File: src/rtl/rom_stream_reader_pkg.sv
// Shared types and constants for the ROM stream reader and its 16x8 table.
package rom_stream_reader_pkg;

    localparam int unsigned ROM_ADDR_W = 4;
    localparam int unsigned ROM_DATA_W = 8;

    typedef enum logic [1:0] {
        StIdle,
        StRun,
        StDrain
    } state_e;

endpackage

File: src/rtl/rom_stream_reader.sv
// Reads a contiguous run of ROM words and streams them over valid/ready through
// a single output register stage.
module rom_stream_reader
    import rom_stream_reader_pkg::*;
#(
    parameter int unsigned ADDR_W = ROM_ADDR_W,
    parameter int unsigned DATA_W = ROM_DATA_W
) (
    input  logic              clk,
    input  logic              rst_n,
    input  logic              start,
    input  logic [ADDR_W-1:0] start_addr,
    input  logic [ADDR_W-1:0] length,
    input  logic              abort,
    output logic [ADDR_W-1:0] rom_addr,
    input  logic [DATA_W-1:0] rom_data,
    output logic              out_valid,
    input  logic              out_ready,
    output logic [DATA_W-1:0] out_data,
    output logic [ADDR_W-1:0] out_addr,
    output logic              out_last,
    output logic              busy,
    output logic              done
);

    state_e            state_q, state_d;
    logic [ADDR_W-1:0] ptr_q, ptr_d;
    logic [ADDR_W:0]   remaining_q, remaining_d;
    logic              out_valid_q, out_valid_d;
    logic [DATA_W-1:0] out_data_q, out_data_d;
    logic [ADDR_W-1:0] out_addr_q, out_addr_d;
    logic              out_last_q, out_last_d;
    logic              done_q, done_d;
    logic              load;

    // The output register may refill whenever it is empty or being drained this cycle.
    assign load = !out_valid_q || out_ready;

    always_comb begin
        state_d     = state_q;
        ptr_d       = ptr_q;
        remaining_d = remaining_q;
        out_valid_d = out_valid_q;
        out_data_d  = out_data_q;
        out_addr_d  = out_addr_q;
        out_last_d  = out_last_q;
        done_d      = 1'b0;

        if (abort) begin
            state_d     = StIdle;
            out_valid_d = 1'b0;
            out_last_d  = 1'b0;
            remaining_d = '0;
        end else begin
            unique case (state_q)
                StIdle: begin
                    if (start) begin
                        ptr_d       = start_addr;
                        // A zero length selects the whole table.
                        remaining_d = (length == '0) ? {1'b1, {ADDR_W{1'b0}}}
                                                     : {1'b0, length};
                        state_d     = StRun;
                    end
                end
                StRun: begin
                    if (load) begin
                        out_data_d  = rom_data;
                        out_addr_d  = ptr_q;
                        out_last_d  = (remaining_q == (ADDR_W+1)'(1));
                        out_valid_d = 1'b1;
                        ptr_d       = ptr_q + ADDR_W'(1);
                        remaining_d = remaining_q - (ADDR_W+1)'(1);
                        if (remaining_q == (ADDR_W+1)'(1)) begin
                            state_d = StDrain;
                        end
                    end
                end
                StDrain: begin
                    if (out_valid_q && out_ready) begin
                        out_valid_d = 1'b0;
                        done_d      = 1'b1;
                        state_d     = StIdle;
                    end
                end
                default: state_d = StIdle;
            endcase
        end
    end

    always_ff @(posedge clk or negedge rst_n) begin
        if (!rst_n) begin
            state_q     <= StIdle;
            ptr_q       <= '0;
            remaining_q <= '0;
            out_valid_q <= 1'b0;
            out_data_q  <= '0;
            out_addr_q  <= '0;
            out_last_q  <= 1'b0;
            done_q      <= 1'b0;
        end else begin
            state_q     <= state_d;
            ptr_q       <= ptr_d;
            remaining_q <= remaining_d;
            out_valid_q <= out_valid_d;
            out_data_q  <= out_data_d;
            out_addr_q  <= out_addr_d;
            out_last_q  <= out_last_d;
            done_q      <= done_d;
        end
    end

    assign rom_addr  = ptr_q;
    assign out_valid = out_valid_q;
    assign out_data  = out_data_q;
    assign out_addr  = out_addr_q;
    assign out_last  = out_last_q;
    assign busy      = (state_q != StIdle);
    assign done      = done_q;

endmodule
File: config.mk
export PLATFORM = asap7
export DESIGN_NAME = rom_stream_reader
export DESIGN_NICKNAME = d
export VERILOG_FILES = /design/src/rtl/rom_stream_reader_pkg.sv /design/src/rtl/rom_stream_reader.sv
export SDC_FILE = /design/constraint.sdc
export NUM_CORES = 1
export LEC_CHECK = 0
export BUFFER_PORTS_ARGS = -buffer_cell BUFx2_ASAP7_75t_R
export CAP_MARGIN = 20
export CORE_MARGIN = 2
export CORE_UTILIZATION = 50
export CORNER = BC
export CTS_BUF_LIST = BUFx2_ASAP7_75t_R BUFx4_ASAP7_75t_R BUFx8_ASAP7_75t_R
export CTS_CLUSTER_DIAMETER = 40
export DETAILED_ROUTE_END_ITERATION = 10
export PLACE_DENSITY = 0.79
export SLEW_MARGIN = 20
export SYNTH_ARGS = -nofsm -noshare
export SYNTH_HDL_FRONTEND = slang
export SYNTH_SLANG_ARGS = --single-unit
File: constraint.sdc
# times in ps, capacitances in fF
create_clock -name clk -period 150 [get_ports clk]
set_input_delay 30 -clock clk [delete_from_list [all_inputs] [get_ports clk]]
set_output_delay 30 -clock clk [all_outputs]
set_load 2 [all_outputs]
File: asap7_excerpts/config.mk
# Some lines of asap7/config.mk
# A value set with ?= is a default, which the design's own settings replace.
export DONT_USE_CELLS          = *x1p*_ASAP7* *xp*_ASAP7*
export DONT_USE_CELLS          += SDF* ICG*
export MIN_ROUTING_LAYER       ?= M2
export MIN_CLK_ROUTING_LAYER   ?= M4
export MAX_ROUTING_LAYER       ?= M7
File: asap7_excerpts/tech.lef
# Some lines of asap7/lef/asap7_tech_1x_201209.lef
LAYER M2
  TYPE ROUTING ;
  DIRECTION HORIZONTAL ;
  WIDTH 0.018 ;
  PITCH 0.045 0.036 ;
END M2
LAYER M3
  TYPE ROUTING ;
  DIRECTION VERTICAL ;
  PITCH 0.036 ;
  WIDTH 0.018 ;
END M3
LAYER M4
  TYPE ROUTING ;
  DIRECTION HORIZONTAL ;
  PITCH 0.048 ;
  WIDTH 0.024 ;
END M4
LAYER M5
  TYPE ROUTING ;
  DIRECTION VERTICAL ;
  PITCH 0.048 ;
  WIDTH 0.024 ;
END M5
LAYER M6
  TYPE ROUTING ;
  DIRECTION HORIZONTAL ;
  PITCH 0.064 ;
  WIDTH 0.032 ;
END M6
LAYER M7
  TYPE ROUTING ;
  DIRECTION VERTICAL ;
  PITCH 0.064 ;
  WIDTH 0.032 ;
  TYPE ROUTING ;
  DIRECTION VERTICAL ;
END M7
# Some lines of asap7/lef/asap7sc7p5t_28_R_1x_220121a.lef
SITE asap7sc7p5t
  CLASS CORE ;
  SIZE 0.054 BY 0.270 ;
END asap7sc7p5t
File: asap7_excerpts/setRC.tcl
# Some lines of asap7/setRC.tcl
# kohm/um and fF/um, for estimates until the routed wires are extracted.
set_layer_rc -layer M2 -resistance 4.62311E-02 -capacitance 1.84542E-01
set_layer_rc -layer M3 -resistance 3.63251E-02 -capacitance 1.53955E-01
set_layer_rc -layer M4 -resistance 2.03083E-02 -capacitance 1.89434E-01
set_layer_rc -layer M5 -resistance 1.93005E-02 -capacitance 1.71593E-01
set_layer_rc -layer M6 -resistance 1.18619E-02 -capacitance 1.76146E-01
set_layer_rc -layer M7 -resistance 1.25311E-02 -capacitance 1.47030E-01
set_wire_rc -signal -resistance 3.23151E-02 -capacitance 1.73323E-01
set_wire_rc -clock -resistance 5.13971E-02 -capacitance 1.44549E-01
File: asap7_excerpts/cells.lib
/* Excerpt of the cell library that the flow read, with its values unchanged. Cells: for some kinds
   of gate, the type with the most total area after synthesis of the first run. It also covers part
   of the worst setup path after synthesis of the first run. Delay tables are given for some arcs of
   that path, cut to the rows and columns near its slews and loads. Of an arc's conditions, only
   those that set its delay on the path are kept. The other tables are samples, cut to their first
   index points. Units and nominal conditions, the same in each file, are given once. Other cells,
   attributes and tables are omitted. */
/* asap7/lib/NLDM/asap7sc7p5t_AO_RVT_FF_nldm_211120.lib.gz */
library (asap7sc7p5t_AO_RVT_FF_nldm_211120) {
  delay_model : table_lookup;
  capacitive_load_unit (1,ff);
  leakage_power_unit : "1pW";
  time_unit : "1ps";
  voltage_unit : "1V";
  nom_temperature : 0;
  nom_voltage : 0.77;
  operating_conditions (PVT_0P77V_0C) {
    process : 1;
    temperature : 0;
    voltage : 0.77;
  }
  lu_table_template (delay_template_7x7_x1) {
    variable_1 : input_net_transition;
    variable_2 : total_output_net_capacitance;
  }
  cell (AO32x2_ASAP7_75t_R) {
    area : 0.13122;
    pin (Y) {
      direction : output;
      function : "(A1 * A2 * A3) + (B1 * B2)";
      max_capacitance : 92.16;
      timing () {
        related_pin : "B1";
        timing_sense : positive_unate;
        timing_type : combinational;
        when : "(A1 * A2 * !A3 * B2)";
        cell_rise (delay_template_7x7_x1) {
          index_1 ("10, 20");
          index_2 ("1.44, 2.88");
          values ( \
            "22.4405, 25.5606", \
            "25.3464, 28.4376" \
          );
        }
      }
    }
    pin (A1) {
      direction : input;
      capacitance : 0.561922;
    }
    pin (A2) {
      direction : input;
      capacitance : 0.469544;
    }
    pin (A3) {
      direction : input;
      capacitance : 0.517215;
    }
    pin (B1) {
      direction : input;
      capacitance : 0.487359;
    }
    pin (B2) {
      direction : input;
      capacitance : 0.443631;
    }
  }
}
/* asap7/lib/NLDM/asap7sc7p5t_INVBUF_RVT_FF_nldm_220122.lib.gz */
library (asap7sc7p5t_INVBUF_RVT_FF_nldm_211120) {
  lu_table_template (delay_template_7x7_x1) {
    variable_1 : input_net_transition;
    variable_2 : total_output_net_capacitance;
  }
  cell (BUFx6f_ASAP7_75t_R) {
    area : 0.1458;
    pin (Y) {
      direction : output;
      function : "A";
      max_capacitance : 184.32;
      timing () {
        related_pin : "A";
        timing_sense : positive_unate;
        timing_type : combinational;
        cell_fall (delay_template_7x7_x1) {
          index_1 ("5, 10, 20");
          index_2 ("5.76, 11.52");
          values ( \
            "13.293, 16.0337", \
            "14.9841, 17.745", \
            "18.0847, 20.795" \
          );
        }
      }
    }
    pin (A) {
      direction : input;
      capacitance : 1.33316;
    }
  }
}
/* asap7/lib/NLDM/asap7sc7p5t_OA_RVT_FF_nldm_211120.lib.gz */
library (asap7sc7p5t_OA_RVT_FF_nldm_211120) {
  lu_table_template (delay_template_7x7_x1) {
    variable_1 : input_net_transition;
    variable_2 : total_output_net_capacitance;
  }
  power_lut_template (power_template_7x7_x1) {
    variable_1 : input_transition_time;
    variable_2 : total_output_net_capacitance;
  }
  cell (OA211x2_ASAP7_75t_R) {
    area : 0.11664;
    pin (Y) {
      direction : output;
      function : "(A1 * B * C) + (A2 * B * C)";
      max_capacitance : 92.16;
      timing () {
        related_pin : "B";
        timing_sense : positive_unate;
        timing_type : combinational;
        when : "(A1 * A2 * C)";
        cell_fall (delay_template_7x7_x1) {
          index_1 ("10, 20, 40");
          index_2 ("1.44, 2.88");
          values ( \
            "27.1545, 30.0301", \
            "30.2822, 33.1619", \
            "37.2423, 40.0897" \
          );
        }
      }
    }
    pin (A1) {
      direction : input;
      capacitance : 0.541166;
    }
    pin (A2) {
      direction : input;
      capacitance : 0.570419;
    }
    pin (B) {
      direction : input;
      capacitance : 0.437017;
    }
    pin (C) {
      direction : input;
      capacitance : 0.447261;
    }
  }
  cell (OA21x2_ASAP7_75t_R) {
    area : 0.10206;
    leakage_power () {
      value : 118.393;
    }
    pin (Y) {
      direction : output;
      function : "(A1 * B) + (A2 * B)";
      max_capacitance : 92.16;
      internal_power () {
        related_pin : "B";
        when : "(!A1 * A2)";
        rise_power (power_template_7x7_x1) {
          index_1 ("5, 10, 20");
          index_2 ("1.44, 2.88");
          values ( \
            "0.2211, 0.231332", \
            "0.215092, 0.224645", \
            "0.210249, 0.217085" \
          );
        }
      }
    }
    pin (A1) {
      direction : input;
      capacitance : 0.618357;
    }
    pin (A2) {
      direction : input;
      capacitance : 0.64849;
    }
    pin (B) {
      direction : input;
      capacitance : 0.636321;
    }
  }
  cell (OAI22x1_ASAP7_75t_R) {
    area : 0.1458;
    pin (Y) {
      direction : output;
      function : "(!A1 * !A2) + (!B1 * !B2)";
      max_capacitance : 46.08;
      timing () {
        related_pin : "A2";
        timing_sense : negative_unate;
        timing_type : combinational;
        when : "(!A1 * B1 * !B2)";
        cell_rise (delay_template_7x7_x1) {
          index_1 ("10, 20, 40");
          index_2 ("0.72, 1.44");
          values ( \
            "8.87031, 10.8412", \
            "11.1002, 13.6362", \
            "14.253, 17.5424" \
          );
        }
      }
    }
    pin (A1) {
      direction : input;
      capacitance : 1.19764;
    }
    pin (A2) {
      direction : input;
      capacitance : 1.33519;
    }
    pin (B1) {
      direction : input;
      capacitance : 1.10439;
    }
    pin (B2) {
      direction : input;
      capacitance : 1.24926;
    }
  }
}
/* asap7/lib/NLDM/asap7sc7p5t_SIMPLE_RVT_FF_nldm_211120.lib.gz */
library (asap7sc7p5t_SIMPLE_RVT_FF_nldm_250407) {
  lu_table_template (delay_template_7x7) {
    variable_1 : input_net_transition;
    variable_2 : total_output_net_capacitance;
  }
  cell (NAND2x1_ASAP7_75t_R) {
    area : 0.08748;
    cell_leakage_power : 73.0228;
    leakage_power () {
      value : 73.0228;
    }
    pin (Y) {
      direction : output;
      function : "(!A) + (!B)";
      max_capacitance : 46.08;
    }
    pin (A) {
      direction : input;
      capacitance : 1.07898;
    }
    pin (B) {
      direction : input;
      capacitance : 1.08055;
    }
  }
  cell (OR3x1_ASAP7_75t_R) {
    area : 0.08748;
    pin (Y) {
      direction : output;
      function : "(A) + (B) + (C)";
      max_capacitance : 46.08;
      timing () {
        related_pin : "C";
        timing_sense : positive_unate;
        timing_type : combinational;
        cell_fall (delay_template_7x7) {
          index_1 ("10, 20, 40");
          index_2 ("0.72, 1.44");
          values ( \
            "20.6325, 23.1986", \
            "22.3352, 24.8895", \
            "24.8863, 27.5249" \
          );
        }
      }
    }
    pin (A) {
      direction : input;
      capacitance : 0.653695;
    }
    pin (B) {
      direction : input;
      capacitance : 0.613187;
    }
    pin (C) {
      direction : input;
      capacitance : 0.646268;
    }
  }
}
/* asap7/lib/NLDM/asap7sc7p5t_SEQ_RVT_FF_nldm_220123.lib */
library (asap7sc7p5t_SEQ_RVT_FF_nldm_220123) {
  lu_table_template (delay_template_7x7) {
    variable_1 : input_net_transition;
    variable_2 : total_output_net_capacitance;
  }
  power_lut_template (passive_power_template_7x1) {
    variable_1 : input_transition_time;
  }
  cell (DFFASRHQNx1_ASAP7_75t_R) {
    area : 0.37908;
    leakage_power () {
      value : 190.671;
    }
    pin (QN) {
      direction : output;
      function : "IQN";
      max_capacitance : 46.08;
      timing () {
        related_pin : "CLK";
        timing_sense : non_unate;
        timing_type : rising_edge;
        cell_fall (delay_template_7x7) {
          index_1 ("5, 10");
          index_2 ("1.44, 2.88, 5.76");
          values ( \
            "40.4407, 46.7566, 56.3899", \
            "41.9779, 48.2945, 57.9249" \
          );
        }
      }
    }
    pin (CLK) {
      direction : input;
      capacitance : 0.503152;
      internal_power () {
        when : "(!D * !RESETN * !SETN * !QN)";
        rise_power (passive_power_template_7x1) {
          index_1 ("5, 10");
          values ( \
            "0.3345, 0.32966" \
          );
        }
      }
    }
    pin (D) {
      direction : input;
      capacitance : 0.623429;
    }
    pin (RESETN) {
      direction : input;
      capacitance : 0.802909;
    }
    pin (SETN) {
      direction : input;
      capacitance : 1.16446;
    }
    ff (IQN,IQNN) {
      clear : "!SETN";
      clocked_on : "CLK";
      next_state : "!D";
      preset : "!RESETN";
    }
  }
}
Word-level counts from Yosys, hierarchy flattened
Cells that the tools add are included.
Widths: inputs -> output; s select.
- reduce and logical (&&, ||, !) cells: 17
- equal/unequal tests: 9
- $add $sub $neg: 2
- multiplexer cells: 24
- bitwise gates (word level): 1
- operators with widths (kind ; number):
    $mux 5 ; 4
    $ne 3x3->1 const B ; 4
    $mux 2 ; 5
    $pmux 5 s2 ; 1
    $mux 1 ; 9
    $reduce_and 3->1 ; 3
    $mux 4 ; 2
    $pmux 4 s2 ; 1
    $reduce_and 4->1 ; 2
    $reduce_bool 2->1 ; 4
    $pmux 2 s3 ; 1
    $reduce_bool 3->1 ; 2
    $eq 5x1->1 const B ; 1
    $sub 5x1->5 const B ; 1
    $add 4x1->4 const B ; 1
    $logic_not 4->1 ; 1
    $ne 2x2->1 const B ; 2
    $eq 2x1->1 const B ; 1
    $eq 2x2->1 const B ; 1
    $logic_not 2->1 ; 1
    $pmux 1 s2 ; 1
    $reduce_and 2->1 ; 1
    $logic_and 1x1->1 ; 1
    $logic_not 1->1 ; 1
    other kinds (2) ; 2
- logic and storage cells: 61
- input bits: 21
- output and inout bits: 20
- bits in registers: 26

Logic depth before layout (Yosys ltp)
Gate-level depths: netlist of the first run.
- depth after elaboration: 5
- gate-level depth with buffers: 6
- gate-level depth less buffers: 4

Least setup slack after synthesis of the first run
Ideal clock, no wire load.
- kind: register to register
- start point: reg out_valid_q, in the netlist out_valid
- end point: reg remaining_q[2]
- period minus slack after synthesis: 167.3 ps
- data arrival time: 152.5 ps
- stages on the path, launching flop included: 6
- path slack: -17.3 ps
- library setup time: 14.8 ps
- buffers on the path: 1
- data required time: 135.2 ps
- cells stage by stage: DFFASRHQNx1 -> OR3x1 -> OA211x2 -> BUFx6f -> OAI22x1 -> AO32x2
- longest elaborated chain between the ends: 4
- RTL lines (element ; RTL line ; source):
    start: declaration ; rom_stream_reader.sv:29 ; logic out_valid_q, out_valid_d;
    start signal: assignment ; rom_stream_reader.sv:104 ; out_valid_q <= out_valid_d;
    $logic_not 1->1 ; rom_stream_reader.sv:37 ; assign load = !out_valid_q || out_ready;
    $logic_or 1x1->1 ; rom_stream_reader.sv:37 ;
    $ne 3x3->1 (no line) ; - ;
    $reduce_and 3->1 (no line) ; - ;
    end signal: assignment ; rom_stream_reader.sv:103 ; remaining_q <= remaining_d;
    end: declaration ; rom_stream_reader.sv:28 ; logic [ADDR_W:0] remaining_q, remaining_d;
No other way between the ends.
A chain may end at the register's enable or synchronous reset.

Final worst setup path of the first run
- start point: reg state_q[1]
- end point: reg remaining_q[2]
- longest elaborated chain between the ends: 3
- elaborated cells on any way between the ends: 8
- classes of those cells: eq/ne: 3; mux: 2; reduce/logical: 3
- RTL lines (element ; RTL line ; source):
    start: declaration ; rom_stream_reader.sv:26 ; state_e state_q, state_d;
    start signal: assignment ; rom_stream_reader.sv:92 ; state_q <= StIdle;
    start signal: assignment ; rom_stream_reader.sv:101 ; state_q <= state_d;
    $eq 2x1->1 / $logic_not 2->1 (equally long branches) ; rom_stream_reader.sv:55 ; unique case (state_q)
    $ne 3x3->1 (no line) (tied with other cells) ; - ;
    $reduce_and 3->1 (no line) / $mux 5 (equally long branches) ; - ;
Several ways; a longest one is shown, not always the timed one.

The excerpt's cells in the synthesized netlist of the first run
- instances and area (cell ; number ; area (µm²)):
    DFFASRHQNx1 ; 26 ; 9.856
    OA21x2 ; 15 ; 1.531
    NAND2x1 ; 16 ; 1.400
    OA211x2 ; 8 ; 0.933
    OAI22x1 ; 6 ; 0.875
    BUFx6f ; 4 ; 0.583
    OR3x1 ; 5 ; 0.437
    AO32x2 ; 3 ; 0.394
    other types (22) ; 72 ; 5.745
    total ; 155 ; 21.753

Cell delays on the worst setup path before layout of the first run
Ideal clock, no wire load.
- kind: register to register
- clock arrival at the launching flip-flop: 0.0 ps
- arc by arc (cell ; timing arc ; transitions ; input transition (ps) ; fanout ; load (fF) ; cell delay (ps) ; output arrival (ps)):
    DFFASRHQNx1 ; CLK->QN ; rise->fall ; 0.0 ; 6 ; 5.25 ; 53.1 ; 53.1
    OR3x1 ; C->Y ; fall->fall ; 38.0 ; 2 ; 1.06 ; 25.9 ; 79.0
    OA211x2 ; B->Y ; fall->fall ; 10.8 ; 1 ; 1.33 ; 27.2 ; 106.2
    BUFx6f ; A->Y ; fall->fall ; 11.0 ; 7 ; 7.73 ; 16.2 ; 122.4
    OAI22x1 ; A2->Y ; fall->rise ; 10.0 ; 1 ; 0.49 ; 8.2 ; 130.7
    AO32x2 ; B1->Y ; rise->rise ; 13.9 ; 1 ; 0.62 ; 21.8 ; 152.5
- data arrival time: 152.5 ps
- data required time: 135.2 ps
- path slack: -17.3 ps

==> flow_summary.toml, run 1 <==
[floorplan]
core_area_sq_um = 40.58
die_x_microns = 10.60
die-area_sq_um = 112.3
top_level_ports = 41
die_y_microns = 10.60
initial_core_util = 0.5361
row_count = 23

[power_and_ir_drop]
power.leakage_nw = 16.07
power.density_nw_per_um2 = 27860
peakVddDrop_mv = 7.860

[route]
wl_per_cell_microns = 1.779
wl_microns = 532
first_pass_iters = 4
vias_per_cell = 6.204
ant_nets = 0
vias = 1855
first_iter_violations = 54
drc = 0

[critical_path]
crit_chain = "BUFx3, BUFx3, OA211x2, OAI22x1, AO32x2"
path_buf_inv = 2
crit-reg2reg-launch = "state_q[1]"
ff2ff_path_depth = 5
timing.rr.end = "remaining_q[2]"
critPathKind = "flip-flop to flip-flop"
cp-end-kind = "flip-flop"
cp.arrival_ps = 193
critPathRequiredTime_ps = 174
crit_fanout = 7
critPathTopFamily = "compound AO/OA/AOI/OAI gates"
regToRegSetupSlack_ps = -19
max_stage_delay_ps = 49
cp_slowest_cell = "DFFASRHQNx1"
cp-start-kind = "flip-flop"
cp_common_cell = "BUFx3"

[clock_tree]
tritoncts = "done"
clock_latency_ps = 37
numClockSinks = 26
numCtsBuffers = 3
cts_buffer_depth = 2
clkTransAtPathRegs_ps = 32
h-tree-depth = 1
cts-root-buf = "BUFx2"

[run]
max-cap-violations = 0

[global_route]
grt_pass1_vias = 1821
grt_max_degree = 27
grt-busiest-layer = "M3"
use_m4 = 0.01584
global_route.usage.m2 = 0.1147
grtUsageTotal = 0.05820
grt_pass1_wl_microns = 858
grt_remaining_overflow = 0
use_m3 = 0.1313

[worst_hold_path]
min_path_type = "input pin to asynchronous set/reset pin"

[final_layout]
area_delta_synth_final_pct = 38.41
final_cells = 299
multi_input_area_sq_um = 9.492
diodes = 0
post-route-util = 0.7420
final_layout_size_suffix_gt1_frac = 0.4704
register_area_sq_um = 9.856
fillers = 215
nNetsFinal = 276

[timing]
slew_viol_final = 0
period_needed_ps = 169.0
max_freq_ghz = 5.916
setup_viol = 27
fin_worst_skew_ps = 4.077
worst_slew_pin_slew_ps = 89.42
finalWorstSetupSlack_ps = -19.02
rsz0062_at_grt = "true"
final.period_utilization = 1.127
hold_violations = 0
hold-worst-slack_ps = 1.557
slew_headroom = 0.7206
fin_tns_setup_ps = -333.2

[logic_synthesis]
ys_types = 30
yosysWarnings = 1
ys_seq_area_frac = 0.4531
synthesis.area_sq_um = 21.75
synth_area_per_cell_sq_um = 0.1403
synthCells = 155
synth_seq_cells = 26

[place]
hpwlAfterDp_microns = 413.1
place.gp.congestion = 0.5169
dp_slack_ps = -16.74
placed_cells = 280
port_buffers = 40

[status]
violations = "setup timing"
outcome = "finished, violations left"
## stage by stage
| step | total power, mW | cell area (sq um) |
|---|---|---|
| 6_report | 0.8389 | 30.11 |
| 3_5_place_dp | 0.6934 | 28.08 |
| 3_3_place_gp | 0.6849 | 28.08 |
| 4_1_cts | 0.8324 | 29.77 |
| 2_1_floorplan | 0.5779 | 22.96 |
| 5_1_grt | 0.8668 | 30.11 |
## state kept, by name, summed over array words and instances (netlist names)
signal	cells
out_data	8
remaining_q	5
out_addr	4
rom_addr	4
state_q	2
done	1
out_last	1
out_valid	1
## synth_stat cells
cell type | instances | area share
OAI22x1 | 6 | 0.040
OAI21x1 | 1 | 0.0054
AND2x2 | 2 | 0.0080
BUFx4f | 1 | 0.0054
AO32x2 | 3 | 0.018
NAND2x1 | 16 | 0.064
OR3x1 | 5 | 0.020
OA21x2 | 15 | 0.070
OR4x1 | 2 | 0.0094
DFFASRHQNx1 | 26 | 0.45
BUFx6f | 4 | 0.027
AOI21x1 | 4 | 0.021
INVx2 | 1 | 0.0027
BUFx3 | 2 | 0.0080
TIEHIx1 | 1 | 0.0020
AND4x1 | 3 | 0.014
BUFx12f | 1 | 0.012
NAND3x1 | 1 | 0.0074
NOR2x2 | 1 | 0.0067
BUFx2 | 1 | 0.0034
OR5x1 | 1 | 0.0054
OA211x2 | 8 | 0.043
AO32x1 | 1 | 0.0054
AO21x1 | 7 | 0.028
NOR2x1 | 2 | 0.0080
AO221x1 | 1 | 0.0067
INVx1 | 29 | 0.058
AND3x1 | 6 | 0.024
AO22x1 | 1 | 0.0060
AND5x1 | 3 | 0.016
## where the power goes
group / total, mW / internal (mW) / switching (mW)
sequential: 0.334 / 0.288 / 0.0452
combinational: 0.402 / 0.216 / 0.186
clock: 0.103 / 0.0276 / 0.0758
## metal layers
layer | wire, microns | vias up
M2 | 173 | 986
M5 | 22 | 0
M3 | 288 | 140
M4 | 48 | 28
M7 | 0 | -
M1 | - | 701
M6 | 0 | 0
## worst reg2reg max path, delay by kind of cell (launching register included)
family	cells	stage delay [ps]
compound gates	3	74
buf+inv	2	34
flops	1	49
## cells in the final DEF, fill, tap and decap left out
master	synthesis	layout
BUFx2	1	39
AOI21x1	4	4
OR3x1	5	5
AND2x2	2	2
OR5x1	1	1
OR4x1	2	2
AO221x1	1	1
OAI22x1	6	6
NOR2x2	1	1
AO32x2	3	3
OA21x2	15	15
NAND2x1	16	13
BUFx3	2	38
AO22x1	1	1
NAND2x2	0	3
INVx1	29	25
DFFASRHQNx1	26	26
BUFx4f	1	1
NAND3x1	1	1
OAI21x1	1	1
INVx2	1	4
AO21x1	7	7
AND5x1	3	3
NOR2x1	2	2
BUFx6f	4	4
INVx4	0	1
AND3x1	6	6
TIEHIx1	1	26
AND4x1	3	3
OA211x2	8	8
AO32x1	1	1
## cell families (layout without fill, tap and decap cells)
kind of cell	after synthesis	in the layout	share of synthesized area
other cells	1	26	0.002011
buf+inv	39	112	0.1166
compound gates	47	47	0.2446
flops	26	26	0.4531
simple gates	42	42	0.1836
## how the worst max path moves through the flow
stage,start,to,slack [ps],cells past startpoint
6_report,state_q[1],remaining_q[2],-19,5
5_1_grt,state_q[1],busy,-23,4
4_1_cts,state_q[1],busy,-18,4
3_5_place_dp,out_valid,remaining_q[3],-17,4
3_3_place_gp,out_valid,remaining_q[2],-14,4
2_1_floorplan,out_valid,remaining_q[2],-17,5
## cell type report
cell class,instances,area share
Tie cell,26,0.03777
Timing Repair Buffer,79,0.2208
Tap cell,46,0.04455
Clock buffer,3,0.007264
Inverter,30,0.04697
Sequential cell,26,0.3274
Multi-Input combinational cell,89,0.3153
## timing repair
action	in CTS	in global routing
pin swaps	13	3
setup endpoints to repair	29	28
endpoints found under the hold margin	0	0
resized for setup	14	2
hold buffers	0	0
setup buffers	13	3
No activity file was read; power rests on OpenSTA's default activity.
==> run 2, diff against run 1 <==
- CORE_ASPECT_RATIO: default -> 2
- CORE_UTILIZATION: 50 -> 56
- PLACE_DENSITY: 0.79 -> 0.84
- clock period: 150 -> 190 ps (I/O delays scaled with it)
==> flow_summary.toml, run 2 (synthesis gave the netlist of run 1 again) <==
[timing]
max_freq_ghz = 5.478
period_needed_ps = 182.6
rsz0062_at_grt = "false"
fin_tns_setup_ps = 0
fin_worst_skew_ps = 3.565
slew_headroom = 0.7176
slew_viol_final = 0
hold_violations = 0
setup_viol = 0
worst_slew_pin_slew_ps = 90.38
final.period_utilization = 0.9608

[clock_tree]
postCtsResizedCells = 0
postCtsHoldBufs = 0
cts_buffer_depth = 2
tritoncts = "done"
cts-root-buf = "BUFx2"
h-tree-depth = 1
clock_latency_ps = 38
post-cts-setup-buffer-count = 0
numClockSinks = 26
clkTransAtPathRegs_ps = 35
numCtsBuffers = 3

[route]
ant_nets = 0
wl_microns = 464
first_iter_violations = 44
first_pass_iters = 4
drc = 0
vias_per_cell = 5.780
wl_per_cell_microns = 1.622
vias = 1653

[worst_hold_path]
min_path_type = "input pin to asynchronous set/reset pin"

[floorplan]
row_count = 32
initial_core_util = 0.5828
die-area_sq_um = 107.7
core_area_sq_um = 37.32
die_x_microns = 8.407
die_y_microns = 12.81
top_level_ports = 41

[place]
place.gp.congestion = 0.5233
hpwlAfterDp_microns = 368.8
port_buffers = 40

[run]
max-cap-violations = 0

[critical_path]
cp-start-kind = "flip-flop"
cp.arrival_ps = 211
critPathRequiredTime_ps = 218
cp-end-kind = "flip-flop"
crit_fanout = 27
critPathKind = "flip-flop to flip-flop"

[power_and_ir_drop]
p_comb_frac = 0.411
power.density_nw_per_um2 = 22220
pwr-share-seq = 0.442
switching_share = 0.3782
p_int_mw = 0.3783
clock_power_share = 0.148
peakVddDrop_mv = 6.342
power.switching_mw = 0.2301
power_mw = 0.6084
power.leakage_nw = 12.35

[status]
outcome = "finished, final reports clean"

[global_route]
grt_max_degree = 28
grtUsageTotal = 0.05368
grt_pass1_wl_microns = 755
grt_pass1_vias = 1559
grt_remaining_overflow = 0

[final_layout]
area_delta_synth_final_pct = 25.87
final_layout_size_suffix_gt1_frac = 0.3649
largest_reg_flops = 8
mostFrequentLayoutCells = "BUFx2 (43), INVx1 (29), DFFASRHQNx1 (26), TIEHIx1 (26), NAND2x1 (16)"
nNetsFinal = 244
diodes = 0
final_common_cell = "BUFx2"
run 2: power by group through the flow:
| stage | logic (mW) | clock network, mW | registers [mW] |
|---|---|---|---|
| CTS | 0.252 | 0.0911 | 0.269 |
| floorplan | 0.185 | 0 | 0.268 |
| finish | 0.250 | 0.0898 | 0.269 |
| detailed placement | 0.251 | 0 | 0.274 |
| global placement | 0.248 | 0 | 0.273 |
| global route | 0.262 | 0.0958 | 0.272 |
run 2: metal layers:
| metal | routed length (microns) | vias to the layer above | part of all wire | track usage |
|---|---|---|---|---|
| M7 | 0 | - | 0 | 0 |
| M6 | 0 | 0 | 0 | 0 |
| M5 | 22 | 0 | 0.047 | 0.01972 |
| M4 | 51 | 27 | 0.11 | 0.01636 |
| M3 | 248 | 114 | 0.53 | 0.1138 |
| M2 | 141 | 874 | 0.30 | 0.1093 |
| M1 | - | 638 | - | - |
run 2: per-stage QoR:
| stage | setup slack (ps) | hold slack [ps] | instance area (sq um) | instances | utilization |
|---|---|---|---|---|---|
| after floorplan | 22.66 | 21.10 | 22.85 | 180 | - |
| after global placement | 15.02 | 42.04 | 27.09 | 282 | 0.7258 |
| final | 7.439 | 2.911 | 27.38 | 286 | 0.7336 |
| after detailed placement | 11.66 | 42.71 | 27.09 | 282 | 0.7258 |
| after CTS | 7.328 | 7.139 | 27.38 | 286 | 0.7336 |
| after global routing | 1.518 | 4.438 | 27.38 | 286 | 0.7336 |
run 2: final cells by class:
type,instances,area (sq um)
fill,224,9.944
clock buffer,3,0.2187
inverter,30,1.327
tie,26,1.137
clock inverter,1,0.07290
sequential,26,9.856
multi-input combinational,89,9.317
tap,64,1.866
timing repair buffer,47,3.587
run 2: path summary, 6_finish.rpt:
kind	from	end	slack, ps	cells past startpoint
min	rst_n	out_addr[2]	3	1
min reg2reg	rom_addr[2]	rom_addr[2]	43	1
max reg2reg	out_valid	remaining_q[3]	7	5
min in group clk	rom_data[6]	out_data[6]	10	2
max in group asynchronous	rst_n	state_q[1]	161	1
max	out_valid	remaining_q[3]	7	5
run 2: worst max-delay path: stages (launching register included):
cell and delay, ps:
DFFASRHQNx1 62, NOR2x2 14, OR4x1 30, BUFx6f 20, OAI22x1 17, AO32x2 24
